--- config.mk ---
export PLATFORM = asap7
export DESIGN_NAME = ahb_if_ls_arbiter
export DESIGN_NICKNAME = d
export VERILOG_FILES = /design/src/rtl/ahb_if_ls_arbiter_pkg.sv /design/src/rtl/ahb_if_ls_arbiter_req_buf.sv /design/src/rtl/ahb_if_ls_arbiter.sv
export SDC_FILE = /design/constraint.sdc
export NUM_CORES = 1
export LEC_CHECK = 0
export ABC_AREA = 1
export BUFFER_PORTS_ARGS = -buffer_cell BUFx2_ASAP7_75t_R
export CELL_PAD_IN_SITES_DETAIL_PLACEMENT = 0
export CELL_PAD_IN_SITES_GLOBAL_PLACEMENT = 1
export CORE_UTILIZATION = 39
export CORNER = WC
export CTS_BUF_LIST = BUFx4_ASAP7_75t_R BUFx8_ASAP7_75t_R
export CTS_CLUSTER_DIAMETER = 10
export CTS_CLUSTER_SIZE = 30
export DETAILED_ROUTE_END_ITERATION = 6
export PLACE_DENSITY_LB_ADDON = 0.1
export SETUP_SLACK_MARGIN = 50.0
export SKIP_LAST_GASP = 1
export SLEW_MARGIN = 30
export SYNTH_ARGS = -nofsm -noshare
export SYNTH_HDL_FRONTEND = slang
export SYNTH_HIERARCHICAL = 1
export SYNTH_MINIMUM_KEEP_SIZE = 0
export SYNTH_SLANG_ARGS = --single-unit
--- constraint.sdc ---
# times in ps, capacitances in fF
create_clock -name clk -period 770 [get_ports clk]
set_clock_uncertainty 5 [all_clocks]
set_input_delay 231 -clock clk [delete_from_list [all_inputs] [get_ports clk]]
set_output_delay 231 -clock clk [all_outputs]
set_load 3 [all_outputs]
--- src/rtl/ahb_if_ls_arbiter_pkg.sv ---
// Shared AHB-Lite encodings and the data-phase / address-phase owner type.
package ahb_if_ls_arbiter_pkg;

    localparam logic [1:0] HTRANS_IDLE   = 2'b00;
    localparam logic [1:0] HTRANS_NONSEQ = 2'b10;
    localparam logic [2:0] HBURST_SINGLE = 3'b000;
    localparam logic [1:0] HRESP_OKAY    = 2'b00;
    localparam logic [1:0] HRESP_ERROR   = 2'b01;

    typedef enum logic [1:0] {
        OWN_NONE = 2'd0,
        OWN_I    = 2'd1,
        OWN_D    = 2'd2
    } own_e;

endpackage

--- src/rtl/ahb_if_ls_arbiter_req_buf.sv ---
// One-entry capture buffer for a losing address phase (addr/ctrl + valid).
module ahb_req_buf #(
    parameter int W = 40
) (
    input  logic         clk,
    input  logic         rst_n,
    input  logic         i_set,
    input  logic         i_clr,
    input  logic [W-1:0] i_data,
    output logic         o_vld,
    output logic [W-1:0] o_data
);

    logic         r_vld;
    logic [W-1:0] r_data;

    // Capture has priority; capture and clear never target the same entry in one cycle.
    always_ff @(posedge clk or negedge rst_n) begin
        if (!rst_n) begin
            r_vld  <= 1'b0;
            r_data <= '0;
        end else if (i_set) begin
            r_vld  <= 1'b1;
            r_data <= i_data;
        end else if (i_clr) begin
            r_vld  <= 1'b0;
        end
    end

    assign o_vld  = r_vld;
    assign o_data = r_data;

endmodule

--- src/rtl/ahb_if_ls_arbiter.sv ---
// Two-master (fetch I, load/store D) to one-slave AHB-Lite arbiter.
// Zero added latency for a lone master; the loser of a collision is parked in
// a one-entry buffer. D wins ties unless fetch has lost STARVE_MAX times in a row.
module ahb_if_ls_arbiter
    import ahb_if_ls_arbiter_pkg::*;
#(
    parameter int ADDR_W     = 32,
    parameter int DATA_W     = 32,
    parameter int STARVE_MAX = 4
) (
    input  logic              clk,
    input  logic              rst_n,
    input  logic [ADDR_W-1:0] i_haddr,
    input  logic [1:0]        i_htrans,
    input  logic [2:0]        i_hsize,
    input  logic [3:0]        i_hprot,
    output logic              i_hready,
    output logic [DATA_W-1:0] i_hrdata,
    output logic [1:0]        i_hresp,
    input  logic [ADDR_W-1:0] d_haddr,
    input  logic [1:0]        d_htrans,
    input  logic              d_hwrite,
    input  logic [2:0]        d_hsize,
    input  logic [3:0]        d_hprot,
    input  logic [DATA_W-1:0] d_hwdata,
    output logic              d_hready,
    output logic [DATA_W-1:0] d_hrdata,
    output logic [ADDR_W-1:0] s_haddr,
    output logic [1:0]        s_htrans,
    output logic              s_hwrite,
    output logic [2:0]        s_hsize,
    output logic [3:0]        s_hprot,
    output logic [2:0]        s_hburst,
    output logic [DATA_W-1:0] s_hwdata,
    input  logic [DATA_W-1:0] s_hrdata,
    input  logic              s_hready,
    input  logic [1:0]        s_hresp
);

    // Payload layout: {write, prot, size, addr}
    localparam int PW = ADDR_W + 8;

    own_e              r_dp_own, r_ap_lock;
    own_e              w_dp_own_nxt, w_ap_lock_nxt, w_sel;
    logic [3:0]        r_starve_cnt, w_starve_nxt;

    logic [PW-1:0]     w_live_i_pl, w_live_d_pl;
    logic [PW-1:0]     w_pend_i_q, w_pend_d_q;
    logic [PW-1:0]     w_src_i, w_src_d, w_sel_pl;
    logic              w_pend_i_vld, w_pend_d_vld;
    logic              w_live_i, w_live_d, w_req_i, w_req_d;
    logic              w_acc_i, w_acc_d, w_cap_i, w_cap_d;
    logic              w_i_hready, w_d_hready;

    assign w_live_i_pl = {1'b0, i_hprot, i_hsize, i_haddr};
    assign w_live_d_pl = {d_hwrite, d_hprot, d_hsize, d_haddr};

    // A live request only counts while the master has nothing parked.
    assign w_live_i = (i_htrans == HTRANS_NONSEQ) && !w_pend_i_vld;
    assign w_live_d = (d_htrans == HTRANS_NONSEQ) && !w_pend_d_vld;
    assign w_req_i  = w_pend_i_vld || w_live_i;
    assign w_req_d  = w_pend_d_vld || w_live_d;

    assign w_src_i  = w_pend_i_vld ? w_pend_i_q : w_live_i_pl;
    assign w_src_d  = w_pend_d_vld ? w_pend_d_q : w_live_d_pl;

    // Arbitration: held address phase first, then starvation relief, then D over I.
    always_comb begin
        w_sel = OWN_NONE;
        if (r_ap_lock != OWN_NONE)
            w_sel = r_ap_lock;
        else if ((r_starve_cnt == 4'(STARVE_MAX)) && w_req_i)
            w_sel = OWN_I;
        else if (w_req_d)
            w_sel = OWN_D;
        else if (w_req_i)
            w_sel = OWN_I;
    end

    assign w_acc_i = (w_sel == OWN_I) && s_hready;
    assign w_acc_d = (w_sel == OWN_D) && s_hready;

    // Ready reflects the owned data phase, otherwise whether the buffer is free.
    assign w_i_hready = (r_dp_own == OWN_I) ? s_hready : !w_pend_i_vld;
    assign w_d_hready = (r_dp_own == OWN_D) ? s_hready : !w_pend_d_vld;

    // Master believes it was accepted (hready=1) but lost: park the request.
    assign w_cap_i = w_live_i && w_i_hready && !w_acc_i;
    assign w_cap_d = w_live_d && w_d_hready && !w_acc_d;

    ahb_req_buf #(.W(PW)) u_pend_i (
        .clk    (clk),
        .rst_n  (rst_n),
        .i_set  (w_cap_i),
        .i_clr  (w_acc_i),
        .i_data (w_live_i_pl),
        .o_vld  (w_pend_i_vld),
        .o_data (w_pend_i_q)
    );

    ahb_req_buf #(.W(PW)) u_pend_d (
        .clk    (clk),
        .rst_n  (rst_n),
        .i_set  (w_cap_d),
        .i_clr  (w_acc_d),
        .i_data (w_live_d_pl),
        .o_vld  (w_pend_d_vld),
        .o_data (w_pend_d_q)
    );

    // Next data-phase owner, address lock and starvation count.
    always_comb begin
        w_dp_own_nxt  = r_dp_own;
        w_ap_lock_nxt = r_ap_lock;
        w_starve_nxt  = r_starve_cnt;
        if (s_hready) begin
            w_dp_own_nxt  = w_sel;
            w_ap_lock_nxt = OWN_NONE;
        end else if (w_sel != OWN_NONE) begin
            w_ap_lock_nxt = w_sel;
        end
        if (w_acc_i)
            w_starve_nxt = 4'd0;
        else if (w_acc_d && w_req_i && (r_starve_cnt != 4'(STARVE_MAX)))
            w_starve_nxt = r_starve_cnt + 4'd1;
    end

    // State registers; reset drops everything including parked requests.
    always_ff @(posedge clk or negedge rst_n) begin
        if (!rst_n) begin
            r_dp_own     <= OWN_NONE;
            r_ap_lock    <= OWN_NONE;
            r_starve_cnt <= 4'd0;
        end else begin
            r_dp_own     <= w_dp_own_nxt;
            r_ap_lock    <= w_ap_lock_nxt;
            r_starve_cnt <= w_starve_nxt;
        end
    end

    assign w_sel_pl = (w_sel == OWN_I) ? w_src_i :
                      (w_sel == OWN_D) ? w_src_d : '0;

    assign s_haddr  = w_sel_pl[ADDR_W-1:0];
    assign s_hsize  = w_sel_pl[ADDR_W +: 3];
    assign s_hprot  = w_sel_pl[ADDR_W+3 +: 4];
    assign s_hwrite = w_sel_pl[PW-1];
    assign s_htrans = (w_sel != OWN_NONE) ? HTRANS_NONSEQ : HTRANS_IDLE;
    assign s_hburst = HBURST_SINGLE;
    assign s_hwdata = (r_dp_own == OWN_D) ? d_hwdata : '0;

    assign i_hready = w_i_hready;
    assign d_hready = w_d_hready;
    assign i_hrdata = s_hrdata;
    assign d_hrdata = s_hrdata;
    assign i_hresp  = (r_dp_own == OWN_I) ? s_hresp : HRESP_OKAY;

endmodule

* After elaboration in Yosys (flattened, before gate mapping)
Cells that the tools add are included.
Storage, ports and cells: bits in registers 89, latch bits 0, bits in writable memories 0, memory bits (read-only) 0, input bits 152, logic and storage cells 60, memories 0
Operators by class: add/subtract/negate cells 1, $mul 0, div/mod/pow operators 0, $lt $le $gt $ge 0, eq/ne operators 8, shift-type cells 0, multiplexer cells 21, bitwise operators 0, reductions and logical operators 23
Operators with widths (count):
- $mux 40 | 3
- $mux 39 | 1
- $mux 32 | 1
- $mux 2 | 7
- $reduce_bool 2->1 | 6
- $logic_and 1x1->1 | 11
- $eq 2x2->1 const B | 4
- $mux 4 | 2
- $mux 1 | 7
- $add 4x1->4 const B | 1
- $eq 2x1->1 const B | 2
- $eq 4x3->1 const B | 1
- $logic_not 1->1 | 4
- $ne 4x3->1 const B | 1
- $logic_or 1x1->1 | 2

* Logic depth before layout (Yosys ltp)
Gate-level depths: netlist of the first run.
depth in word-level cells 13, depth in mapped cells 12

* By module
Netlist of the first run, hierarchy kept.
By module, submodules not included:
- ahb_req_buf | instances 2, cells an instance 174, area an instance 28.125 µm², seq. area each 15.542 µm²
- ahb_if_ls_arbiter | instances 1, cells an instance 411, area an instance 39.876 µm², seq. area each 3.033 µm²

* Least setup slack after synthesis of the first run
Ideal clock, no wire load.
path type input to output, from in i_htrans[0], to out s_haddr[0], arrival 480.7 ps, data required time 534.0 ps, path slack 53.3 ps, stages on the path 8, path buffers 1, cell sequence INVx1 -> NAND2x1 -> AOI21x1 -> NAND2x1 -> NAND2x2 -> NOR2x1 -> BUFx2 -> AO22x2
On the way: longest elaborated chain between the ends 10
RTL lines:
- start, declared | RTL line ahb_if_ls_arbiter.sv:14 | input logic [1:0] i_htrans,
- $eq 2x2->1 (*) | RTL line ahb_if_ls_arbiter.sv:59 | assign w_live_i = (i_htrans == HTRANS_NONSEQ) && !w_pend_i_vld;
- $logic_and 1x1->1 (*) | RTL line ahb_if_ls_arbiter.sv:59
- $logic_or 1x1->1 (*) | RTL line ahb_if_ls_arbiter.sv:61 | assign w_req_i = w_pend_i_vld || w_live_i;
- $mux 1 | RTL line ahb_if_ls_arbiter.sv:76 | else if (w_req_i)
- $mux 2 | RTL line ahb_if_ls_arbiter.sv:74 | else if (w_req_d)
- $mux 2 (*) | RTL line ahb_if_ls_arbiter.sv:72 | else if ((r_starve_cnt == 4'(STARVE_MAX)) && w_req_i)
- $mux 2 (*) | RTL line ahb_if_ls_arbiter.sv:70 | if (r_ap_lock != OWN_NONE)
- $eq 2x2->1 | RTL line ahb_if_ls_arbiter.sv:142 | (w_sel == OWN_D) ? w_src_d : '0;
- $mux 40 | RTL line ahb_if_ls_arbiter.sv:142
- $mux 40 (*) | RTL line ahb_if_ls_arbiter.sv:141 | assign w_sel_pl = (w_sel == OWN_I) ? w_src_i :
- end, declared | RTL line ahb_if_ls_arbiter.sv:28 | output logic [ADDR_W-1:0] s_haddr,
Mark *: on every way between the ends. The rest lies on a longest branch, timed or not.

* Worst setup path after layout of the first run
from in i_htrans[0], to out s_haddr[21]
Same word-level chain as after synthesis.

==> results.yml, run 1 <==
run_status:
  status: "finished, violations left"
  failed_checks: "setup timing"
yosys:
  synthTopCellsByArea: "DFFASRHQNx1 (35%), OAI21x1 (11%), AND2x2 (7.6%)"
  synthAdderAreaFrac: 0
  synth.avg_cell_area_um2: 0.127
  synth_cell_types: 26
  synthesis.area_um2: 96.1
  synthXorXnorAreaFrac: 0.00501
  synth_seq_cells: 90
  yosysTopAreaCell: "DFFASRHQNx1"
  synth_comb_area_leader: "compound AO/OA/AOI/OAI gates"
  yosys.area_share.simple: 0.222
  yosys_warnings: 34
  synth_cells: 759
  netlist.area_leader.share: 0.355
  yosysSeqAreaShare: 0.355
  synth_compound_gate_area_share: 0.254
setup_path:
  cp_common_cell: "BUFx6f"
  crit_chain: "BUFx12f, BUFx6f, OAI21x1, AOI21x1, AOI21x1, NOR2x2, BUFx6f, BUFx6f, AO22x2, BUFx6f"
  critPathKind: "primary input to output port"
  crit_cells: 10
  rrSetupSlack_ps: 208
  critPathLaunch: "i_htrans[0]"
  path_max_fanout: 6
  r2r-start: "r_starve_cnt[3]$_DFFE_PN0P_"
  cp.arrival_ps: 537
  cpPeakStageDelay_ps: 43
  cp.required_ps: 534
  path_buf_inv: 5
  critPathCapture: "s_haddr[21]"
  timing.rr.end: "u_pend_i/o_data[27]$_DFFE_PN0P_"
  critPathLaunchType: "primary input"
  crit_slowest_cell: "AO22x2"
  critPathTopFamily: "buffers and inverters"
  end_kind: "output port"
  rr_worst_depth: 10
sta:
  hold-worst-slack_ps: 75.4
  max_freq_ghz: 1.29
  setup_viol: 7
  tightest_slew_ps: 161
  rsz0062_at_grt: "yes"
  slew_headroom: 0.496
  timing.final.ws_setup_ps: -3.09
  slew_violations: 0
  min_period_ps: 773
  hold_viol_final: 0
  fin_crit_sh: 1.00
layout:
  fill_cells: 1320
  layout_common_cells: "BUFx2 (198), INVx1 (92), DFFASRHQNx1 (90), TIEHIx1 (90), OAI21x1 (88)"
  area_growth_pct: 19.0
  final_nets: 1132
  fin_cells: 1098
  utilization: 0.475
  multi_input_area_um2: 46.4
  final_common_cell: "BUFx2"
  drive_gt1_frac: 0.420
  diodes: 0
  regArea_um2: 34.1
clock_tree:
  clock_path_buffers: 2
  cts_tree: "done"
  clk_root_buffer_cell: "BUFx4"
  clkLatencyLatePin_ps: 95
  clkTransAtPathRegs_ps: 40
  clock_sinks: 90
  postCtsHoldBufs: 0
  htree_levels: 3
  cts_buffers: 9
grt:
  grt_pass1_vias: 6775
  grt.busiest_layer: "M2"
  grt_pass1_wl_mm: 3.35
  use_m4: 0.0298
  grt_overflow_total: 0
  grtUsagem2: 0.175
  grt_max_degree: 58
  grtUsagem3: 0.158
  track_usage: 0.0810
route:
  vias: 6980
  dr.pass1.iters: 4
  dr_wl_m4_um: 146
  wl_m3_mm: 1.01
  wl_mm: 2.15
  wl_per_cell_um: 1.96
  wl_m2_um: 835
  ant_nets: 0
  vias_per_cell: 6.36
  first_iter_violations: 129
  drc: 0
placement:
  io_buffers: 196
  gp_congestion: 0.535
  hpwlAfterDp_mm: 1.63
  placed_cells: 1072
worst_hold_path:
  hp-class: "flop to flop"
floorplanning:
  floorplan.initialDensity: 0.399
  ioPinCount: 297
  die_y_um: 17.7
  core_um2: 241
  dieArea_um2: 313
  die-width_um: 17.7
  num_rows: 57
power_and_ir_drop:
  vdd_drop_max_mv: 2.57
  powerDensity_nw_per_um2: 7130
  power.leakage_uw: 1.22
job:
  drv_cap: 0
-- worst min path at each step --
stage,from,end,slack [ps],cells past startpoint
4_1_cts,u_pend_d/o_data[32]$_DFFE_PN0P_,u_pend_d/o_data[32]$_DFFE_PN0P_,76,1
6_report,u_pend_d/o_data[11]$_DFFE_PN0P_,u_pend_d/o_data[11]$_DFFE_PN0P_,75,1
5_1_grt,u_pend_d/o_data[1]$_DFFE_PN0P_,u_pend_d/o_data[1]$_DFFE_PN0P_,77,1
3_3_place_gp,u_pend_i/o_data[32]$_DFFE_PN0P_,u_pend_i/o_data[32]$_DFFE_PN0P_,76,1
3_5_place_dp,u_pend_d/o_data[32]$_DFFE_PN0P_,u_pend_d/o_data[32]$_DFFE_PN0P_,77,1
2_1_floorplan,u_pend_d/o_data[28]$_DFFE_PN0P_,u_pend_d/o_data[28]$_DFFE_PN0P_,74,1
-- synthesized netlist by cell type --
| cell | instances |
|---|---|
| INVx1 | 96 |
| BUFx2 | 95 |
| DFFASRHQNx1 | 90 |
| OAI21x1 | 88 |
| AND2x2 | 84 |
| AO21x1 | 81 |
| NAND2x1 | 71 |
| AO22x2 | 40 |
| AND3x1 | 35 |
| NAND2x2 | 20 |
| BUFx12f | 10 |
| BUFx6f | 8 |
| NOR2x1 | 7 |
| AOI21x1 | 5 |
| NAND3x1 | 5 |
| BUFx3 | 4 |
| INVx2 | 4 |
| TIEHIx1 | 3 |
| XOR2x2 | 3 |
| AOI211x1 | 2 |
| NOR2x2 | 2 |
| OA21x2 | 2 |
| AND4x1 | 1 |
| INVx3 | 1 |
| OA211x2 | 1 |
| TIELOx1 | 1 |
-- repair_timing --
action,4_1_cts,5_1_grt
pin swaps,0,7
setup buffers,1,4
gates cloned,0,2
setup endpoints to repair,63,61
gates resized for setup,4,45
-- worst reg2reg max path, stage by stage, from the launching register on --
cell	delay, ps
DFFASRHQNx1	123
NAND2x2	38
NOR2x2	28
NAND2x1	38
NAND2x2	26
BUFx2	42
NAND2x1	26
AND4x1	72
BUFx6f	74
NAND2x1	46
OAI21x1	15
-- routing by layer --
layer  vias up  part of all wire
M1        2708                 -
M2        3706              0.39
M3         337              0.47
M4         220             0.068
M5           9             0.074
M6           0           0.00047
M7           -                 0
-- stage by stage --
stage | power (uW) | setup TNS, ps | instance area [um^2] | setup slack, ps
after floorplan | 628 | 0 | 100 | 53.3
after global placement | 715 | 0 | 109 | 5.26
after detailed placement | 723 | -89.6 | 110 | -4.60
after CTS | 786 | -50.5 | 111 | -3.91
after global routing | 851 | -268 | 114 | -10.8
final | 816 | -10.9 | 114 | -3.09
-- area by class of cell --
class / instances / share of cell area
multi-input cells: 447 / 0.405
clock buffers: 10 / 0.00956
well taps: 114 / 0.0291
flip-flops and latches: 90 / 0.298
inverters: 101 / 0.0399
repair buffers: 236 / 0.178
tie cells: 95 / 0.0363
clock inverters: 5 / 0.00319
-- logic make-up after synthesis --
group                  after synthesis
XOR/XNOR                             3
flip-flops                          90
other                                4
buffers and inverters              218
AO/OA/AOI/OAI                      219
AND/OR/NAND/NOR                    225
-- state kept, by name, summed over array words and instances (netlist names) --
register / count
u_pend_d/o_data: 40
u_pend_i/o_data: 40
r_starve_cnt: 4
r_ap_lock: 2
r_dp_own: 2
u_pend_d/o_vld: 1
u_pend_i/o_vld: 1
-- where the power goes --
| group | leakage, uW | internal (uW) | switching (uW) | total [uW] |
|---|---|---|---|---|
| logic | 0.991 | 268 | 265 | 533 |
| registers | 0.210 | 184 | 40.0 | 224 |
| clock network | 0.0235 | 22.0 | 36.7 | 58.7 |
No activity file was read; power rests on OpenSTA's default activity.
==> run 2, diff against run 1 <==
--- a/config.mk
+++ b/config.mk
@@ -16,6 +16,7 @@
 export CTS_CLUSTER_SIZE = 30
 export DETAILED_ROUTE_END_ITERATION = 6
 export PLACE_DENSITY_LB_ADDON = 0.1
+export REMOVE_ABC_BUFFERS = 1
 export SETUP_SLACK_MARGIN = 50.0
 export SKIP_LAST_GASP = 1
 export SLEW_MARGIN = 30
==> results.yml, run 2 (same netlist as run 1, synthesis figures left out) <==
setup_path:
  path_max_fanout: 12
  critPathKind: "primary input to output port"
  critPathCapture: "s_hwrite"
  end_kind: "output port"
  rr_worst_depth: 15
  critPathLaunch: "i_htrans[0]"
  cp.required_ps: 534
  timing.rr.end: "u_pend_d/o_data[2]$_DFFE_PN0P_"
  rrSetupSlack_ps: 116
  r2r-start: "r_starve_cnt[2]$_DFFE_PN0P_"
  cp.arrival_ps: 541
  critPathLaunchType: "primary input"
sta:
  fin_crit_sh: 1.01
  min_period_ps: 777
  timing.final.ws_setup_ps: -7.15
  setup_viol: 25
  slew_headroom: 0.367
  rsz0062_at_grt: "yes"
  slew_violations: 0
  tightest_slew_ps: 202
  hold_viol_final: 0
  max_freq_ghz: 1.29
worst_hold_path:
  hp-class: "flop to flop"
layout:
  final_common_cell: "BUFx2"
  final_area_um2: 116
  final_nets: 1143
  layout_common_cells: "BUFx2 (190), INVx1 (90), DFFASRHQNx1 (90), TIEHIx1 (90), OAI21x1 (88)"
  diodes: 0
  drive_gt1_frac: 0.431
  area_growth_pct: 21.0
route:
  dr.pass1.iters: 4
  wl_m3_mm: 1.04
  vias: 7163
  dr_wl_m4_um: 248
  wl_m2_um: 915
  first_iter_violations: 105
  wl_mm: 2.44
  drc: 0
  ant_nets: 0
  vias_per_cell: 6.45
  wl_per_cell_um: 2.20
grt:
  grt_overflow_total: 0
  grtUsagem3: 0.159
  grtUsagem2: 0.200
  grt.busiest_layer: "M2"
  grt_pass1_vias: 6914
  track_usage: 0.0918
  use_m4: 0.0433
  grt_pass1_wl_mm: 3.73
  grt_max_degree: 50
floorplanning:
  die-width_um: 17.7
  floorplan.initialDensity: 0.399
  num_rows: 57
  die_y_um: 17.7
  dieArea_um2: 313
  core_um2: 241
  ioPinCount: 297
clock_tree:
  clkLatencyLatePin_ps: 95
  htree_levels: 3
  cts_buffers: 9
  clk_root_buffer_cell: "BUFx4"
  postCtsHoldBufs: 0
  clock_path_buffers: 2
  clkTransAtPathRegs_ps: 41
  cts_tree: "done"
  clock_sinks: 90
power_and_ir_drop:
  p_comb_frac: 0.659
  vdd_drop_max_mv: 2.46
  cell_internal_pwr_uw: 493
  power_switching_uw: 349
  pwr-share-seq: 0.266
  switching_share: 0.414
  powerDensity_nw_per_um2: 7250
  p_total_uw: 844
  power.leakage_uw: 1.29
  clockPowerShare: 0.075
placement:
  gp_congestion: 0.539
  hpwlAfterDp_mm: 1.84
  place_area_um2: 110
  io_buffers: 196
run_status:
  status: "finished, violations left"
  failed_checks: "setup timing"
job:
  drv_cap: 0
run 2: cell count changes in the layout (fill, tap and decap cells not counted), moves of 3 or more:
cell,change
BUFx2,-8
BUFx5,+3
BUFx3,+8
BUFx6f,+9
run 2: cell type report:
type | count | area [um^2]
inverters | 101 | 4.65
well taps | 114 | 3.32
clock inverters | 5 | 0.656
clock buffers | 11 | 1.20
fillers | 1352 | 125
flip-flops and latches | 90 | 34.1
multi-input cells | 447 | 46.5
repair buffers | 247 | 21.7
tie cells | 95 | 4.16
run 2: worst min-delay path by stage:
stage	from	to	slack, ps	cells past startpoint
6_report	u_pend_d/o_data[14]$_DFFE_PN0P_	u_pend_d/o_data[14]$_DFFE_PN0P_	75	1
5_1_grt	u_pend_i/o_data[5]$_DFFE_PN0P_	u_pend_i/o_data[5]$_DFFE_PN0P_	78	1
4_1_cts	u_pend_i/o_data[33]$_DFFE_PN0P_	u_pend_i/o_data[33]$_DFFE_PN0P_	76	1
3_5_place_dp	u_pend_i/o_data[28]$_DFFE_PN0P_	u_pend_i/o_data[28]$_DFFE_PN0P_	77	1
3_3_place_gp	u_pend_d/o_data[30]$_DFFE_PN0P_	u_pend_d/o_data[30]$_DFFE_PN0P_	76	1
2_1_floorplan	u_pend_d/o_data[28]$_DFFE_PN0P_	u_pend_d/o_data[28]$_DFFE_PN0P_	74	1
run 2: power groups by stage:
stage	Clock [uW]	Combinational (uW)	Sequential, uW
3_3_place_gp	0	488	228
2_1_floorplan	0	373	228
5_1_grt	68.6	584	228
4_1_cts	65.0	523	225
6_report	63.4	556	224
3_5_place_dp	0	492	229
run 2: what timing repair did:
| action | 4_1_cts | 5_1_grt |
|---|---|---|
| pin swaps | 13 | 9 |
| resized for setup | 48 | 41 |
| setup buffers | 8 | 6 |
| setup endpoints to repair | 41 | 42 |
| cloned | 2 | 2 |
run 2: metrics by stage:
step | util | hold slack (ps) | TNS (ps) | worst slack [ps] | cells
after floorplan | - | 73.7 | -33492 | -520 | 733
after detailed placement | 0.456 | 76.7 | -178 | -10.1 | 1074
final | 0.483 | 75.4 | -63.3 | -7.15 | 1110
after global placement | 0.456 | 75.8 | -132 | -7.73 | 1074
after global routing | 0.483 | 77.8 | -513 | -17.5 | 1110
after CTS | 0.473 | 76.1 | -1.48 | -1.25 | 1100
run 2: per-layer routing:
metal	share of wire	vias up
M1	-	2731
M2	0.38	3785
M3	0.43	389
M4	0.10	186
M5	0.059	62
M6	0.036	10
M7	0.00041	-
run 2: worst max-delay path, stage by stage:
cell	delay [ps]
BUFx12f	20
BUFx6f	23
OAI21x1	21
AOI21x1	23
AOI21x1	36
BUFx3	37
AND2x4	41
BUFx12f	34
AO22x2	33
BUFx2	35
==> run 3, diff against run 2 <==
--- a/config.mk
+++ b/config.mk
@@ -9,7 +9,7 @@
 export BUFFER_PORTS_ARGS = -buffer_cell BUFx2_ASAP7_75t_R
 export CELL_PAD_IN_SITES_DETAIL_PLACEMENT = 0
 export CELL_PAD_IN_SITES_GLOBAL_PLACEMENT = 1
-export CORE_UTILIZATION = 39
+export CORE_UTILIZATION = 42
 export CORNER = WC
 export CTS_BUF_LIST = BUFx4_ASAP7_75t_R BUFx8_ASAP7_75t_R
 export CTS_CLUSTER_DIAMETER = 10
==> constraint.sdc (replaced) <==
# times in ps, capacitances in fF
create_clock -name clk -period 930 [get_ports clk]
set_clock_uncertainty 5 [all_clocks]
set_input_delay 279 -clock clk [delete_from_list [all_inputs] [get_ports clk]]
set_output_delay 279 -clock clk [all_outputs]
set_load 3 [all_outputs]
==> results.yml, run 3 (same netlist as run 1, synthesis figures left out) <==
grt:
  grt_pass1_vias: 6843
  track_usage: 0.0973
  grt_max_degree: 57
  grt_overflow_total: 0
  grt_pass1_wl_mm: 3.65
sta:
  slew_headroom: 0.417
  min_period_ps: 883
  rsz0062_at_grt: "yes"
  hold_viol_final: 0
  max_freq_ghz: 1.13
  tightest_slew_ps: 187
  setup_viol: 0
  timing.final.ws_setup_ps: 47.3
  hold-worst-slack_ps: 75.4
  tns_ps: 0
  slew_violations: 0
  fin_crit_sh: 0.949
clock_tree:
  clock_sinks: 90
  clock_path_buffers: 2
  clkTransAtPathRegs_ps: 38
  clk_root_buffer_cell: "BUFx4"
  htree_levels: 3
  cts_buffers: 9
  clkLatencyLatePin_ps: 94
  cts_tree: "done"
  postCtsHoldBufs: 0
power_and_ir_drop:
  power.leakage_uw: 1.19
  p_comb_frac: 0.645
  cell_internal_pwr_uw: 381
  p_total_uw: 664
  switching_share: 0.425
  pwr-share-seq: 0.281
  vdd_drop_max_mv: 1.93
  powerDensity_nw_per_um2: 5900
  power_switching_uw: 282
  clockPowerShare: 0.073
layout:
  layout_common_cells: "BUFx2 (184), INVx1 (93), DFFASRHQNx1 (90), TIEHIx1 (90), OAI21x1 (88)"
  area_growth_pct: 17.2
  final_common_cell: "BUFx2"
  diodes: 0
  drive_gt1_frac: 0.412
  final_nets: 1120
route:
  wl_mm: 2.51
  vias: 7226
  vias_per_cell: 6.67
  drc: 0
  first_iter_violations: 122
  dr.pass1.iters: 4
  ant_nets: 0
  wl_per_cell_um: 2.31
setup_path:
  critPathKind: "primary input to output port"
  cp_common_cell: "NAND2x1"
  cpPeakStageDelay_ps: 48
  cp.required_ps: 646
  crit_chain: "BUFx2, INVx1, NAND2x1, AOI21x1, NAND2x1, NAND2x2, NOR2x2, BUFx12f, AO22x2, BUFx3"
  end_kind: "output port"
  path_max_fanout: 20
  critPathTopFamily: "simple AND/OR/NAND/NOR gates"
  critPathLaunchType: "primary input"
  crit_slowest_cell: "AO22x2"
  path_buf_inv: 4
  cp.arrival_ps: 599
floorplanning:
  die_y_um: 17.1
  die-width_um: 17.1
  core_um2: 224
  floorplan.initialDensity: 0.430
  ioPinCount: 297
  dieArea_um2: 293
  num_rows: 55
placement:
  gp_congestion: 0.588
  pre_cts_slack_ps: 21.9
  hpwlAfterDp_mm: 1.84
  io_buffers: 196
run_status:
  status: "finished, final reports clean"
worst_hold_path:
  hp-class: "flop to flop"
job:
  drv_cap: 0
==> run 3: cell count changes in the layout (fill, tap and decap cells not counted), sizes merged <==
cell and delta:
INV +1, BUF -23, CKINVDC -1
==> run 3: cell type report <==
cell class	count	area, um^2
clock buffers	11	1.12
well taps	110	3.21
inverters	101	4.55
clock inverters	5	0.365
multi-input cells	447	46.4
repair buffers	224	18.7
flip-flops and latches	90	34.1
fillers	1266	111
tie cells	95	4.16
==> run 3: through the flow <==
step,instance area (um^2),instances,utilization
2_1_floorplan,89.0,733,-
3_3_place_gp,108,1054,0.483
3_5_place_dp,108,1054,0.483
4_1_cts,110,1072,0.491
5_1_grt,113,1083,0.503
6_report,113,1083,0.503
==> run 3: power by group through the flow <==
stage,clock network (uW),logic [uW],registers [uW]
final,48.8,429,187
after global routing,52.4,449,190
after CTS,49.6,406,187
after detailed placement,0,402,190
after global placement,0,398,188
after floorplan,0,309,188
==> run 3: what timing repair did <==
action,CTS,global route
pin swaps,2,9
setup buffers,2,2
endpoints found under the setup margin,40,40
resized for setup,4,29
gates cloned,0,2
==> run 3: worst paths after layout <==
check | from | end | slack, ps | depth (start not counted)
max | i_htrans[0] | s_haddr[16] | 47 | 10
min | u_pend_d/o_data[15]$_DFFE_PN0P_ | u_pend_d/o_data[15]$_DFFE_PN0P_ | 75 | 1
max reg2reg | r_starve_cnt[0]$_DFFE_PN0P_ | u_pend_i/o_data[3]$_DFFE_PN0P_ | 282 | 11
min reg2reg | u_pend_d/o_data[15]$_DFFE_PN0P_ | u_pend_d/o_data[15]$_DFFE_PN0P_ | 75 | 1
max in group asynchronous | rst_n | u_pend_i/o_data[9]$_DFFE_PN0P_ | 566 | 3
min in group asynchronous | rst_n | u_pend_i/o_data[35]$_DFFE_PN0P_ | 175 | 1
==> run 3: routing by layer <==
layer	up-vias	track usage	share of wire	wire (um)
M2	3862	0.220	0.39	975
M4	183	0.0517	0.12	290
M3	421	0.161	0.41	1020
M6	8	0.0285	0.030	74
M7	-	0	0	0
M5	67	0.0353	0.058	145
M1	2685	-	-	-
